**src/rtl/dp_issue_pkg.sv**
```systemverilog
// dp_issue_pkg: opcode and condition encodings, flag bit positions shared by the issue stage
package dp_issue_pkg;
  typedef enum logic [3:0] {
    OP_AND, OP_EOR, OP_SUB, OP_RSB, OP_ADD, OP_ADC, OP_SBC, OP_RSC,
    OP_TST, OP_TEQ, OP_CMP, OP_CMN, OP_ORR, OP_MOV, OP_BIC, OP_MVN
  } op_t;
  typedef enum logic [3:0] {
    C_EQ, C_NE, C_CS, C_CC, C_MI, C_PL, C_VS, C_VC,
    C_HI, C_LS, C_GE, C_LT, C_GT, C_LE, C_AL, C_NV
  } cond_t;
  localparam int N_BIT = 3;
  localparam int Z_BIT = 2;
  localparam int C_BIT = 1;
  localparam int V_BIT = 0;
  function automatic logic is_test(input op_t op);
    return op inside {OP_TST, OP_TEQ, OP_CMP, OP_CMN};
  endfunction
endpackage

```
**src/rtl/dp_cond_check.sv**
```systemverilog
// dp_cond_check: ARM condition field evaluated against {N,Z,C,V}
//   i_cond : instr[31:28]
//   i_nzcv : current flags
//   o_pass : instruction executes
module dp_cond_check
  import dp_issue_pkg::*;
(
  input  logic [3:0] i_cond,
  input  logic [3:0] i_nzcv,
  output logic       o_pass
);
  logic w_n, w_z, w_c, w_v;
  assign w_n = i_nzcv[N_BIT];
  assign w_z = i_nzcv[Z_BIT];
  assign w_c = i_nzcv[C_BIT];
  assign w_v = i_nzcv[V_BIT];
  always_comb begin
    case (cond_t'(i_cond))
      C_EQ:    o_pass = w_z;
      C_NE:    o_pass = !w_z;
      C_CS:    o_pass = w_c;
      C_CC:    o_pass = !w_c;
      C_MI:    o_pass = w_n;
      C_PL:    o_pass = !w_n;
      C_VS:    o_pass = w_v;
      C_VC:    o_pass = !w_v;
      C_HI:    o_pass = w_c & !w_z;
      C_LS:    o_pass = !w_c | w_z;
      C_GE:    o_pass = w_n == w_v;
      C_LT:    o_pass = w_n != w_v;
      C_GT:    o_pass = !w_z & (w_n == w_v);
      C_LE:    o_pass = w_z | (w_n != w_v);
      C_AL:    o_pass = 1'b1;
      default: o_pass = 1'b0;
    endcase
  end
endmodule

```
**src/rtl/dp_issue.sv**
```systemverilog
// dp_issue: decode/issue stage for ARM data-processing instructions feeding a combinational ALU
//   instr_valid/instr/instr_ready : instruction handshake (D)
//   rn_addr/rm_addr, rn_data/rm_data : register-file read port (combinational)
//   operand_a/operand_b/alu_control/alu_valid : registered ALU inputs (E)
//   result/nzcv/result_writeback/nzcv_writeback : ALU outputs
//   rd_we/rd_addr/rd_data : register-file write port (W)
//   nzcv_q : CPSR flags, illegal : pulse when an unsupported encoding is dropped
module dp_issue
  import dp_issue_pkg::*;
#(
  parameter logic [3:0] RESET_NZCV   = 4'b0000,
  parameter bit         DROP_ILLEGAL = 1'b1
) (
  input  logic        clk,
  input  logic        reset,
  input  logic        instr_valid,
  input  logic [31:0] instr,
  output logic        instr_ready,
  output logic [3:0]  rn_addr,
  output logic [3:0]  rm_addr,
  input  logic [31:0] rn_data,
  input  logic [31:0] rm_data,
  output logic [31:0] operand_a,
  output logic [31:0] operand_b,
  output logic [3:0]  alu_control,
  output logic        alu_valid,
  input  logic [31:0] result,
  input  logic [3:0]  nzcv,
  input  logic        result_writeback,
  input  logic        nzcv_writeback,
  output logic        rd_we,
  output logic [3:0]  rd_addr,
  output logic [31:0] rd_data,
  output logic [3:0]  nzcv_q,
  output logic        illegal
);
  op_t         w_op, r_op;
  logic        w_sup, w_use_rn, w_use_rm, w_pass, w_e_wr, w_e_fl, w_haz, w_acc, w_issue;
  logic [4:0]  w_sh;
  logic [31:0] w_imm, w_rot, r_opa, r_opb, r_rd_data;
  logic [3:0]  r_rd, r_rd_addr, r_nzcv;
  logic        r_s, r_alu_valid, r_rd_we, r_illegal;
  assign w_op     = op_t'(instr[24:21]);
  assign w_sup    = instr[27:26] == 2'b00 && (instr[25] || instr[11:4] == 8'h00);
  assign w_use_rn = !(w_op inside {OP_MOV, OP_MVN});
  assign w_use_rm = !instr[25];
  assign rn_addr  = instr[19:16];
  assign rm_addr  = instr[3:0];
  // rotate right by 2*rot; a zero shift makes the left term vanish
  assign w_imm = {24'h0, instr[7:0]};
  assign w_sh  = {instr[11:8], 1'b0};
  assign w_rot = (w_imm >> w_sh) | (w_imm << (6'd32 - {1'b0, w_sh}));
  dp_cond_check u_cond (
    .i_cond (instr[31:28]),
    .i_nzcv (r_nzcv),
    .o_pass (w_pass)
  );
  assign w_e_wr = r_alu_valid & result_writeback;
  assign w_e_fl = r_alu_valid & nzcv_writeback & (r_s | is_test(r_op));
  // no forwarding: any source still in flight in E or W stalls, as does a conditional behind a flag writer
  assign w_haz = w_sup & (
      (w_e_wr  & ((w_use_rn & r_rd == rn_addr)      | (w_use_rm & r_rd == rm_addr))) |
      (r_rd_we & ((w_use_rn & r_rd_addr == rn_addr) | (w_use_rm & r_rd_addr == rm_addr))) |
      (w_e_fl  & cond_t'(instr[31:28]) != C_AL));
  assign instr_ready = !reset & !w_haz & (DROP_ILLEGAL | w_sup);
  assign w_acc       = instr_valid & instr_ready;
  assign w_issue     = w_acc & w_sup & w_pass;
  always_ff @(posedge clk) begin
    if (reset) begin
      r_alu_valid <= 1'b0;
      r_rd_we     <= 1'b0;
      r_illegal   <= 1'b0;
      r_nzcv      <= RESET_NZCV;
      r_opa       <= '0;
      r_opb       <= '0;
      r_op        <= OP_AND;
      r_s         <= 1'b0;
      r_rd        <= '0;
      r_rd_addr   <= '0;
      r_rd_data   <= '0;
    end else begin
      r_alu_valid <= w_issue;
      r_illegal   <= w_acc & !w_sup;
      r_rd_we     <= r_alu_valid & result_writeback;
      if (w_issue) begin
        r_opa <= rn_data;
        r_opb <= instr[25] ? w_rot : rm_data;
        r_op  <= w_op;
        r_s   <= instr[20];
        r_rd  <= instr[15:12];
      end
      if (r_alu_valid) begin
        r_rd_addr <= r_rd;
        r_rd_data <= result;
      end
      if (w_e_fl) r_nzcv <= nzcv;
    end
  end
  assign operand_a   = r_opa;
  assign operand_b   = r_opb;
  assign alu_control = r_op;
  assign alu_valid   = r_alu_valid;
  assign rd_we       = r_rd_we;
  assign rd_addr     = r_rd_addr;
  assign rd_data     = r_rd_data;
  assign nzcv_q      = r_nzcv;
  assign illegal     = r_illegal;
endmodule

```
**config.mk**
```make
export PLATFORM = ihp-sg13g2
export DESIGN_NAME = dp_issue
export DESIGN_NICKNAME = d
export VERILOG_FILES = /design/src/rtl/dp_issue_pkg.sv /design/src/rtl/dp_cond_check.sv /design/src/rtl/dp_issue.sv
export SDC_FILE = /design/constraint.sdc
export NUM_CORES = 1
export LEC_CHECK = 0
export BUFFER_PORTS_ARGS = -buffer_cell sg13g2_buf_2
export CORE_UTILIZATION = 51
export DETAILED_ROUTE_END_ITERATION = 16
export GPL_ROUTABILITY_DRIVEN = 0
export HOLD_SLACK_MARGIN = 0.12
export PLACE_DENSITY_LB_ADDON = 0.12
export SYNTH_ARGS = -nofsm -noshare
export SYNTH_HDL_FRONTEND = slang
export SYNTH_HIERARCHICAL = 1
export SYNTH_SLANG_ARGS = --single-unit
```
**constraint.sdc**
```tcl
create_clock -name clk -period 1.8 [get_ports clk]
set_input_delay 0.27 -clock clk [delete_from_list [all_inputs] [get_ports clk]]
set_output_delay 0.27 -clock clk [all_outputs]
set_load 0.05 [all_outputs]
```
# ---- After elaboration in Yosys (flattened, before gate mapping)
# Index checks and enable logic that the tools add are counted.
dict set report classes {
  mux 2
  n_eq_ne 27
  bitwise 26
  shift 2
  add_sub_neg 1
  n_reduce_logical 16
}
# cell n
set ops {}
lappend ops {{$eq A4 B4 Y1 const B} 13}
lappend ops {{$mux W32} 1}
lappend ops {{$or A32 B32 Y32} 1}
lappend ops {{$shl A8 B6 Y32} 1}
lappend ops {{$shr A8 B5 Y32} 1}
lappend ops {{$and A1 B1 Y1} 18}
lappend ops {{$eq A4 B3 Y1 const B} 4}
lappend ops {{$eq A4 B4 Y1} 4}
lappend ops {{$pmux W1 S15} 1}
lappend ops {{$logic_not A1 Y1} 9}
lappend ops {{$eq A4 B2 Y1 const B} 2}
lappend ops {{$logic_not A8 Y1} 1}
lappend ops {{$or A1 B1 Y1} 7}
lappend ops {{$sub A6 B5 Y6 const A} 1}
lappend ops {{$eq A4 B1 Y1 const B} 1}
lappend ops {{$logic_not A4 Y1} 1}
lappend ops {{$ne A4 B4 Y1 const B} 1}
lappend ops {{$reduce_bool A4 Y1} 1}
lappend ops {{$logic_not A2 Y1} 1}
lappend ops {{$reduce_bool A2 Y1} 1}
lappend ops {{$eq A1 B1 Y1} 1}
lappend ops {{$logic_and A1 B1 Y1} 1}
lappend ops {{$logic_or A1 B1 Y1} 1}
lappend ops {{$ne A1 B1 Y1} 1}
dict set report totals {
  ff_bits 116
  wordCells 85
  out_inout_bits 120
}

# ---- Longest topological paths before layout
# Gate-level depths: netlist of the first run.
dict set report depth {
  ltp_word 14
  ltp_mapped 14
  mapped_depth_nobuf 11
}

# ---- By module
# The synthesis of the first run kept the hierarchy.
# mod cells_each area_each_um2 seq_area_each_um2 n_inst
set modules_own_cells {}
lappend modules_own_cells {dp_issue 699 11261.1 5682.7 1}
lappend modules_own_cells {dp_cond_check 14 137.9 0.0 1}

# ---- Least setup slack after synthesis of the first run
# No wires, ideal clock.
dict set report synth_path {
  path_type {reg-to-reg}
  from {register r_nzcv[0], in the netlist nzcv_q[0]}
  to {register r_opb[1], in the netlist operand_b[1]}
  t_required_ns 1.678
  path_stages_with_launch 14
  arrival_time_ns 1.544
  slack_ns 0.134
  cell_sequence {dfrbpq_1 xnor2_1 o21ai_1 a221oi_1 nor2_1 xnor2_1 nand2_1 nor4_2 nand4_1 buf_4 inv_8 buf_16 mux2_1 nor2_1}
}
dict set report synth_between {
  elab_chain_cells 4
}
# item line
set synth_lines {}
lappend synth_lines {{start, declared} dp_issue.sv:41} ;# logic [3:0] r_rd, r_rd_addr, r_nzcv;
lappend synth_lines {{start signal, assigned} dp_issue.sv:96} ;# if (w_e_fl) r_nzcv <= nzcv;
lappend synth_lines {{$ne A1 B1 Y1 or $eq A1 B1 Y1 (tied branches)} --}
lappend synth_lines {{$or A1 B1 Y1 or $and A1 B1 Y1 (tied branches)} {dp_cond_check.sv:32, dp_cond_check.sv:31}}
lappend synth_lines {{$pmux W1 S15 (*)} dp_cond_check.sv:18} ;# case (cond_t'(i_cond))
lappend synth_lines {{via w_pass} dp_issue.sv:38} ;# logic w_sup, w_use_rn, w_use_rm, w_pass, w_e_wr, w_e_fl, w_haz, w_acc, w_issue;
lappend synth_lines {{$and A1 B1 Y1 (*)} dp_issue.sv:67} ;# assign w_issue = w_acc & w_sup & w_pass;
lappend synth_lines {{end signal, assigned} dp_issue.sv:87} ;# r_opb <= instr[25] ? w_rot : rm_data;
lappend synth_lines {{end, declared} dp_issue.sv:40} ;# logic [31:0] w_imm, w_rot, r_opa, r_opb, r_rd_data;
# Mark *: on every way through the listed nets, which the timed path passes. The rest lies on a longest branch.
# A chain may end at the register's enable or synchronous reset.

# ---- Final worst setup path of the first run
dict set report layout_path {
  from {input instr[23]}
  to {output instr_ready}
}
dict set report layout_between {
  elab_chain_cells 11
}
# item line
set layout_lines {}
lappend layout_lines {{start, declared} dp_issue.sv:17} ;# input logic [31:0] instr,
lappend layout_lines {{$eq A4 B4 Y1} dp_issue.sv:45} ;# assign w_use_rn = !(w_op inside {OP_MOV, OP_MVN});
lappend layout_lines {{$reduce_bool A2 Y1 (*)} dp_issue.sv:45}
lappend layout_lines {{$logic_not A1 Y1 (*)} dp_issue.sv:45}
lappend layout_lines {{$and A1 B1 Y1 (on tied branches)} {dp_issue.sv:62, dp_issue.sv:63}}
lappend layout_lines {{$or A1 B1 Y1 (on tied branches)} {dp_issue.sv:62, dp_issue.sv:63}}
lappend layout_lines {{$and A1 B1 Y1 (on tied branches)} {dp_issue.sv:62, dp_issue.sv:63}}
lappend layout_lines {{$or A1 B1 Y1 (*)} dp_issue.sv:62} ;# (w_e_wr & ((w_use_rn & r_rd == rn_addr) | (w_use_rm & r_rd == rm_addr))) |
lappend layout_lines {{$or A1 B1 Y1 (*)} dp_issue.sv:63} ;# (r_rd_we & ((w_use_rn & r_rd_addr == rn_addr) | (w_use_rm & r_rd_addr == rm_addr))) |
lappend layout_lines {{$and A1 B1 Y1 (*)} dp_issue.sv:61} ;# assign w_haz = w_sup & (
lappend layout_lines {{$logic_not A1 Y1 (*)} dp_issue.sv:65} ;# assign instr_ready = !reset & !w_haz & (DROP_ILLEGAL | w_sup);
lappend layout_lines {{$and A1 B1 Y1 (*)} dp_issue.sv:65}
lappend layout_lines {{end, declared} dp_issue.sv:18} ;# output logic instr_ready,
# Every way passes the cells marked *; elsewhere a longest branch is shown, timed or not.

==> qor.txt, run 1 <==
Violated checks: fanout limit
Max VDD drop: 6240 uV
Crit path launch type: input port
Fmax: 583 MHz
P&R area growth vs syn: 54.1%
Total grt overflow: 0
Worst min-delay path class: input port to flip-flop
Combinational power share: 7.4%
Total GRT Usage: 12.8%
Post-Route Skew: 0.00789 ns
Initial DRT Pass Iterations: 5
Antenna violations before repair: 0
Crit path launch: instr[23]
Tapcell Cnt: 0
CP required: 1.53 ns
Worst R2R End: operand_a[7]
Synth area leader: dfrbpq_1
Synth Instances: 713
# Max-Cap Violations: 0
Ys flop type: dfrbpq_1
Root Buffer Master: buf_8
Sequential Power Share: 45.3%
Worst R2R Path Depth: 14
Least-Margin Pin Slew: 0.287 ns
Most frequent cells in the layout: buf_2, nand2_1, tiehi
Initial drt markers: 382
Hold_sp: nzcv[3]
Worst setup EP type: output port
Worst EP arrival: 1.45 ns
Chip Height: 185 um
Synthesized cell area: 0.0114 mm^2
Worst flop-to-flop path startpoint: nzcv_q[3]
Final Cell Area: 0.0176 mm^2
#FFs+latches synth: 116
Vias in the first global route: 6882
Top cells by area, synth: dfrbpq_1, nand2_1, a21oi_1
Core area: 0.0219 mm^2
Crit path kind: input port to output port
Max-fanout violation count: 1
Die Span X: 185 um
Ant. Diodes: 0
TritonCTS Buffers: 49
Yosys top cell area share: 49.9%
Post-DP HPWL: 22900 um
CTS tree: done
Vias: 6762
Nets@finish: 1376
Cell variety after synth: 35
Initial Util: 52.0%
Hold Fails Final Rpt: 0
WL/cell: 26.3 um
Setup Slack @ Placement: -0.000408 ns
Routed wire length: 32900 um
R2R setup slack: 0.12 ns
Sequential area share after synthesis: 49.9%
Ports: 257
IO buf count: 256
Clock-pin slew on the worst setup and hold paths: 0.02 ns
Placement Cell Area: 0.0147 mm^2
Commonest non-fill, non-tap cell in the layout: buf_2
Fin crit share: 95.3%
Final Setup Violations: 0
Worst-skew pair later-pin latency: 0.37 ns
Final ANT Viol Nets: 0
Worst Hold Path EP: nzcv_q[3]
Row cnt: 39
Sw Ratio: 17.3%
Yosys Warn Count: 4
Die Area: 0.0340 mm^2
Hold Path Stages: 3
Fin. max-slew vios: 0
Clock group share of total power: 47.3%
Detail Route Metal4 WL: 1410 um
# DRC: 0
Critical path peak fanout: 2
Wire length of the first global-routing pass: 49100 um
Via-per-instance ratio: 5.41
Longest Clk Path Bufs: 3
Pin count of the biggest net entering global routing: 17
Power per Cell Area: 443 mW/mm^2
Mapped Avg Cell Area: 16.0 um^2
Status: finished, violations left
Internal power: 6440 uW
Wire length on Metal3: 13100 um
Switching pwr: 1340 uW
Leak: 0.429 uW
Htree depth: 5
Tmin final: 1.72 ns
Clk sink count: 116
Detailed-routing wirelength on Metal2: 18400 um
Worst setup margin: 0.0843 ns
Layout cell share with drive strength beyond 1: 28.7%
Max-slew headroom: 88.6%
## routing by layer
layer,vias up,share of wire [%],track usage (%)
Metal1,3441,-,-
Metal3,203,40,17.8
Metal4,0,4.3,0.515
Metal2,3118,56,34.7
Metal5,-,0,0
## area by class of cell
type / instances / area [um^2]
multi-input combinational: 519 / 4920
inverter: 15 / 94.3
clock inverter: 12 / 65.3
sequential: 116 / 5690
clock buffer: 49 / 1500
fill: 872 / 4370
tie: 116 / 842
timing repair buffer: 422 / 4460
## synth_stat cells (all sizes together), types with 10 or more instances
master / number
nor3: 10
a21oi: 115
inv: 15
xor2: 14
a22oi: 22
nor2b: 12
dfrbpq: 116
mux2: 12
o21ai: 30
nand4: 10
buf: 62
nand2: 193
nand2b: 44
nor2: 13
## worst max-delay path, cell delays in order
cell and delay, ns:
dlygate4sd3_1 0.36, buf_2 0.10, and3_1 0.17, nor2_1 0.05, a221oi_1 0.17, nand3_1 0.12
o21ai_1 0.06, buf_4 0.16
## registers in the layout, summed over array words and instances, names as in the netlist
signal	flops
operand_a	32
r_s	1
rd_data	32
rd_we	1
illegal	1
operand_b	32
alu_control	4
alu_valid	1
r_rd	4
nzcv_q	4
rd_addr	4
## how the worst max path moves through the flow
| stage | slack [ns] | cells past startpoint | to |
|---|---|---|---|
| finish | 0.08 | 8 | instr_ready |
| floorplan | 0.13 | 13 | operand_b[1] |
| CTS | 0.05 | 13 | operand_a[27] |
| global placement | 0.03 | 14 | operand_a[25] |
| detailed placement | -0.0004 | 14 | operand_a[27] |
| global route | -0.002 | 14 | operand_a[7] |
## metrics by stage
| stage | util (%) | power [uW] | instances | TNS (ns) | hold slack [ns] |
|---|---|---|---|---|---|
| after detailed placement | 66.9 | 4000 | 1109 | -0.000408 | 0.291 |
| final | 80.1 | 7790 | 1249 | 0 | 0.170 |
| after global routing | 80.1 | 8000 | 1249 | -0.00175 | 0.155 |
| after CTS | 79.8 | 7790 | 1247 | 0 | 0.144 |
| after global placement | 66.9 | 4000 | 1109 | 0 | 0.286 |
| after floorplan | - | 3820 | 828 | 0 | 0.278 |
## power by group through the flow
stage               Sequential [uW]  Clock, uW  Combinational (uW)
global placement               3550          0                 442
finish                         3530       3690                 574
global route                   3530       3850                 617
CTS                            3530       3710                 553
floorplan                      3580          0                 233
detailed placement             3550          0                 445
## logic make-up after synthesis
family	Yosys count	share of synthesized area, %
compound gates	173	14.9
xor+xnor	19	2.42
buf+inv	77	7.26
flops	116	49.9
mux	14	2.58
other cells	1	0.0637
simple gates	313	22.9
## repair_timing
item | in CTS | in global routing
hold buffers | 77 | 0
gates resized for setup | 0 | 12
setup buffers | 0 | 2
hold endpoints to repair | 76 | 0
setup endpoints to repair | 0 | 69
No activity file was read; power rests on OpenSTA's default activity.
==> run 2: changes to the inputs <==
Settings changed: CELL_PAD_IN_SITES_DETAIL_PLACEMENT from default to 1, CELL_PAD_IN_SITES_GLOBAL_PLACEMENT from default to 2, CORE_UTILIZATION 51 to 32.
==> run 2 against run 1 <==
Largest power group unchanged; die area grew 47%; fmax fell by 1.0%; cell area decreased by 0.66%; power increased by 0.38%; first-iteration DRC count fell by 26%; critical path depth unchanged; highest routed layer unchanged; hold slack is essentially flat; global-route usage down 3.8 points; the run still ends with fanout limit unresolved; sequential share of layout area rose by 0.22 points.
==> qor.txt, run 2 (same netlist as run 1, synthesis figures left out) <==
Critical path peak fanout: 2
Row cnt: 49
Clock-pin slew on the worst setup and hold paths: 0.02 ns
Ant. Diodes: 0
# Max-Cap Violations: 0
Layout cell share with drive strength beyond 1: 29.3%
Max VDD drop: 27300 uV
Initial Util: 32.7%
Via-per-instance ratio: 5.16
Final ANT Viol Nets: 0
Root Buffer Master: buf_8
CP required: 1.53 ns
Core area: 0.0349 mm^2
# DRC: 0
Fin. max-slew vios: 0
Max incr delay on CP: 0.36 ns
Worst-skew pair later-pin latency: 0.37 ns
Fin crit share: 96.3%
TritonCTS Buffers: 49
Vias: 6389
Most frequent cells in the layout: buf_2, nand2_1, tiehi
Nets@finish: 1366
Total GRT Usage: 8.99%
Commonest non-fill, non-tap cell in the layout: buf_2
CP max stage cell: dlygate4sd3_1
Longest Clk Path Bufs: 3
Initial drt markers: 281
Post-Route Skew: 0.00707 ns
WL/cell: 27.5 um
TNS Setup: 0 ns
Pin count of the biggest net entering global routing: 17
R2R setup slack: 0.15 ns
Worst flop-to-flop path startpoint: nzcv_q[0]
Ports: 257
Hold Fails Final Rpt: 0
Least-Margin Pin Slew: 0.329 ns
Tapcell Cnt: 0
Worst R2R Path Depth: 14
IO buf count: 256
CTS tree: done
Tmin final: 1.73 ns
Final Setup Violations: 0
Violated checks: fanout limit
Max-fanout violation count: 1
Max-slew headroom: 86.9%
Worst min-delay path class: input port to flip-flop
Total grt overflow: 0
RSZ-0062 raised after global routing: no
Leak: 1.10 uW
Routed wire length: 34100 um
Clk sink count: 116
Crit path capture: instr_ready
Status: finished, violations left
CP Cell Sequence: dlygate4sd3_1, buf_2, and3_1, nor2_1, a221oi_1, nand3_1, o21ai_1, buf_4
Crit path launch: instr[21]
Initial DRT Pass Iterations: 4
Fmax: 577 MHz
Worst EP arrival: 1.46 ns
Chip Height: 224 um
P&R area growth vs syn: 53.1%
Power per Cell Area: 448 mW/mm^2
Die Span X: 224 um
Htree depth: 5
Post-layout util: 50.1%
Antenna violations before repair: 0
Crit path launch type: input port
Wire length of the first global-routing pass: 51300 um
Post-DP HPWL: 26500 um
Crit path kind: input port to output port
Worst setup EP type: output port
Die Area: 0.0501 mm^2
Vias in the first global route: 7074
Worst R2R End: operand_a[0]
## run 2: cell types whose count changed in the layout (fill, tap and decap cells not counted), sizes merged
cell         change
buf              -9
dlygate4sd3      -1
## run 2: worst min path at each step
stage                       start  cells after the start            end
floorplan                     r_s                      2            r_s
global placement    operand_b[12]                      2  operand_b[12]
global route              nzcv[0]                      3      nzcv_q[0]
detailed placement  operand_b[12]                      2  operand_b[12]
CTS                       nzcv[3]                      3      nzcv_q[3]
finish                    nzcv[0]                      3      nzcv_q[0]
## run 2: repair_timing
item / in CTS / in global routing
hold buffers: 76 / 0
hold endpoints to repair: 76 / 0
endpoints found under the setup margin: 0 / 55
gates resized for setup: 0 / 12
setup buffers: 0 / 2
## run 2: metrics by stage
stage,total power [uW],hold WS (ns),std cells,instance area (um^2),setup WS [ns]
floorplan,3820,0.278,828,12200,0.134
global placement,4020,0.284,1100,14600,-0.000887
detailed placement,4020,0.288,1100,14600,-0.0176
CTS,7860,0.149,1237,17400,0.0635
global route,8080,0.153,1239,17500,0.00546
finish,7820,0.170,1239,17500,0.0670
## run 2: power breakdown
group	switching, uW	internal [uW]
Sequential	7.18	3520
Clock	1070	2650
Combinational	300	274
## run 2: area by class of cell
class                   count  area (um^2)
fillers                  2418        17400
flip-flops and latches    116         5690
multi-input cells         519         4910
repair buffers            412         4350
clock buffers              49         1500
tie cells                 116          842
inverters                  15         94.3
clock inverters            12         65.3
## run 2: critical path, delay by kind of cell
family | cells | cell delay [ns]
AO/OA/AOI/OAI | 2 | 0.23
AND/OR/NAND/NOR | 3 | 0.37
buffers and inverters | 3 | 0.60
## run 2: layer usage
metal	wire, um	part of all wire (%)	GRT usage [%]
Metal3	14800	43	14.0
Metal2	18900	56	22.8
Metal5	0	0	0
Metal4	330	0.97	0
==> run 3: changes to the inputs <==
Settings changed: CORE_UTILIZATION 32 to 28.
Clock period 1.8 ns to 1.5 ns, I/O delays scaled along.
==> run 3 against run 2 <==
The flow finishes with violations (fanout limit, setup timing); combinational power rose by 32%; clock power rose by 21%; hold slack got worse by 0.030 ns; sequential share of layout area fell by 2.3 points; non-clock buffer count rose by 64; via count rose by 3.8%.
==> qor.txt, run 3 (same netlist as run 1, synthesis figures left out) <==
Vias in the first global route: 7464
Antenna violations before repair: 0
Routed wire length: 35800 um
Htree depth: 5
Post-layout util: 46.7%
Worst flop-to-flop path startpoint: nzcv_q[0]
# DRC: 0
Top delay family on crit path: simple AND/OR/NAND/NOR gates
Max-slew headroom: 91.5%
Final Cell Area: 0.0188 mm^2
Detailed-routing wirelength on Metal2: 18700 um
Worst setup margin: -0.149 ns
Clk sink count: 116
Ant. Diodes: 0
Detail Route Metal4 WL: 346 um
Crit path kind: flip-flop to flip-flop
Leak: 1.38 uW
Nets@finish: 1430
Sequential cell area: 0.00570 mm^2
Commonest non-fill, non-tap cell in the layout: buf_2
Worst min-delay path class: input port to flip-flop
Fin. max-slew vios: 0
R2R setup slack: -0.15 ns
Fmax: 606 MHz
Layout cell share with drive strength beyond 1: 34.5%
Initial Util: 28.3%
Multi-input gate area: 0.00519 mm^2
Post-Route Skew: 0.0102 ns
Violated checks: fanout limit, setup timing
Hold Fails Final Rpt: 0
Pin count of the biggest net entering global routing: 17
Wire length on Metal3: 16700 um
Clock-pin slew on the worst setup and hold paths: 0.03 ns
Ports: 257
Status: finished, violations left
Worst R2R End: operand_b[22]
Fin crit share: 110%
Tapcell Cnt: 0
Post-DP HPWL: 27800 um
Worst R2R Path Depth: 15
Root Buffer Master: buf_8
Vias: 6632
WP buf/inv: 5
CP Cell Sequence: xnor2_1, o21ai_1, a221oi_1, nor2_1, xnor2_1, nand2_1, nor4_2, nand4_1, buf_2, buf_8, inv_16, buf_8, buf_16, o21ai_1, a21oi_1
IO buf count: 256
Power per Cell Area: 504 mW/mm^2
Inst Count DP: 1151
# Max-Cap Violations: 0
Longest Clk Path Bufs: 3
Initial drt markers: 255
Final ANT Viol Nets: 0
Placement Cell Area: 0.0151 mm^2
TNS Setup: -8.41 ns
Tmin final: 1.65 ns
Final Setup Violations: 75
Crit path launch type: flip-flop
Total GRT Usage: 8.35%
CP max stage cell: dfrbpq_2
Row cnt: 53
Total grt overflow: 0
Least-Margin Pin Slew: 0.213 ns
Worst EP arrival: 1.89 ns
Wire length of the first global-routing pass: 53300 um
Max-fanout violation count: 1
Worst Hold Path EP: operand_b[24]
WL/cell: 27.4 um
Non-Filler Instances: 1304
Chip Height: 237 um
Die Span X: 237 um
CP required: 1.74 ns
Core area: 0.0403 mm^2
Max VDD drop: 23400 uV
Worst-skew pair later-pin latency: 0.37 ns
TritonCTS Buffers: 49
Most frequent cells in the layout: buf_2, nand2_1, tiehi
Fillers: 2818
CTS tree: done
Worst setup EP type: flip-flop
Die Area: 0.0561 mm^2
Hold_sp: rm_data[24]
Max incr delay on CP: 0.19 ns
P&R area growth vs syn: 65.0%
Initial DRT Pass Iterations: 4
Critical path peak fanout: 7
Hold Path Stages: 3
RSZ-0062 raised after global routing: yes
Via-per-instance ratio: 5.09
run 3: changes by cell type in the layout (fill, tap and decap cells not counted), sizes merged:
cell and delta:
dlygate4sd3 +7, buf +58
run 3: area by class of cell:
type	count	share of cell area [%]
Sequential cell	116	30.3
Timing Repair Buffer	476	28.6
Tie cell	116	4.48
Clock inverter	12	0.347
Clock buffer	50	8.04
Multi-Input combinational cell	519	27.6
Inverter	15	0.589
run 3: repair_timing:
action / CTS / global route
gates resized for setup: 71 / 41
endpoints found under the setup margin: 76 / 76
pin swaps: 29 / 34
hold endpoints to repair: 82 / 0
setup buffers: 5 / 3
hold buffers: 83 / 0
run 3: where the power goes:
group / total [uW] / internal [uW] / switching, uW
clock: 4490 / 3190 / 1300
sequential: 4230 / 4220 / 7.99
combinational: 758 / 371 / 387
run 3: how the worst max path moves through the flow:
stage / slack (ns) / start / cells after the start / to
after global routing: -0.28 / nzcv_q[0] / 15 / operand_b[25]
after global placement: -0.27 / instr[30] / 13 / operand_b[5]
after detailed placement: -0.31 / instr[30] / 13 / operand_b[5]
after floorplan: -0.04 / nzcv_q[3] / 13 / operand_b[1]
after CTS: -0.17 / nzcv_q[0] / 15 / operand_b[25]
final: -0.15 / nzcv_q[0] / 15 / operand_b[22]
run 3: layer usage:
layer | part of all wire, % | vias to the layer above | track usage, %
Metal5 | 0.017 | - | 0
Metal4 | 0.97 | 2 | 0
Metal3 | 47 | 55 | 14.2
Metal2 | 52 | 3032 | 19.6
Metal1 | - | 3543 | -
run 3: worst reg2reg max path, stage by stage, from the launching register on:
cell and delay [ns]:
dfrbpq_2 0.19, xnor2_1 0.11, o21ai_1 0.11, a221oi_1 0.10, nor2_1 0.09, xnor2_1 0.11, nand2_1 0.09, nor4_2 0.10
nand4_1 0.11, buf_2 0.11, buf_8 0.09, inv_16 0.04, buf_8 0.07, buf_16 0.07, o21ai_1 0.06, a21oi_1 0.08
run 3: metrics by stage:
step	power (uW)	worst slack (ns)	hold WS (ns)
after global placement	4850	-0.267	0.287
final	9480	-0.149	0.140
after CTS	9540	-0.168	0.122
after detailed placement	4850	-0.311	0.292
after floorplan	4580	-0.0407	0.278
after global routing	9810	-0.279	0.124
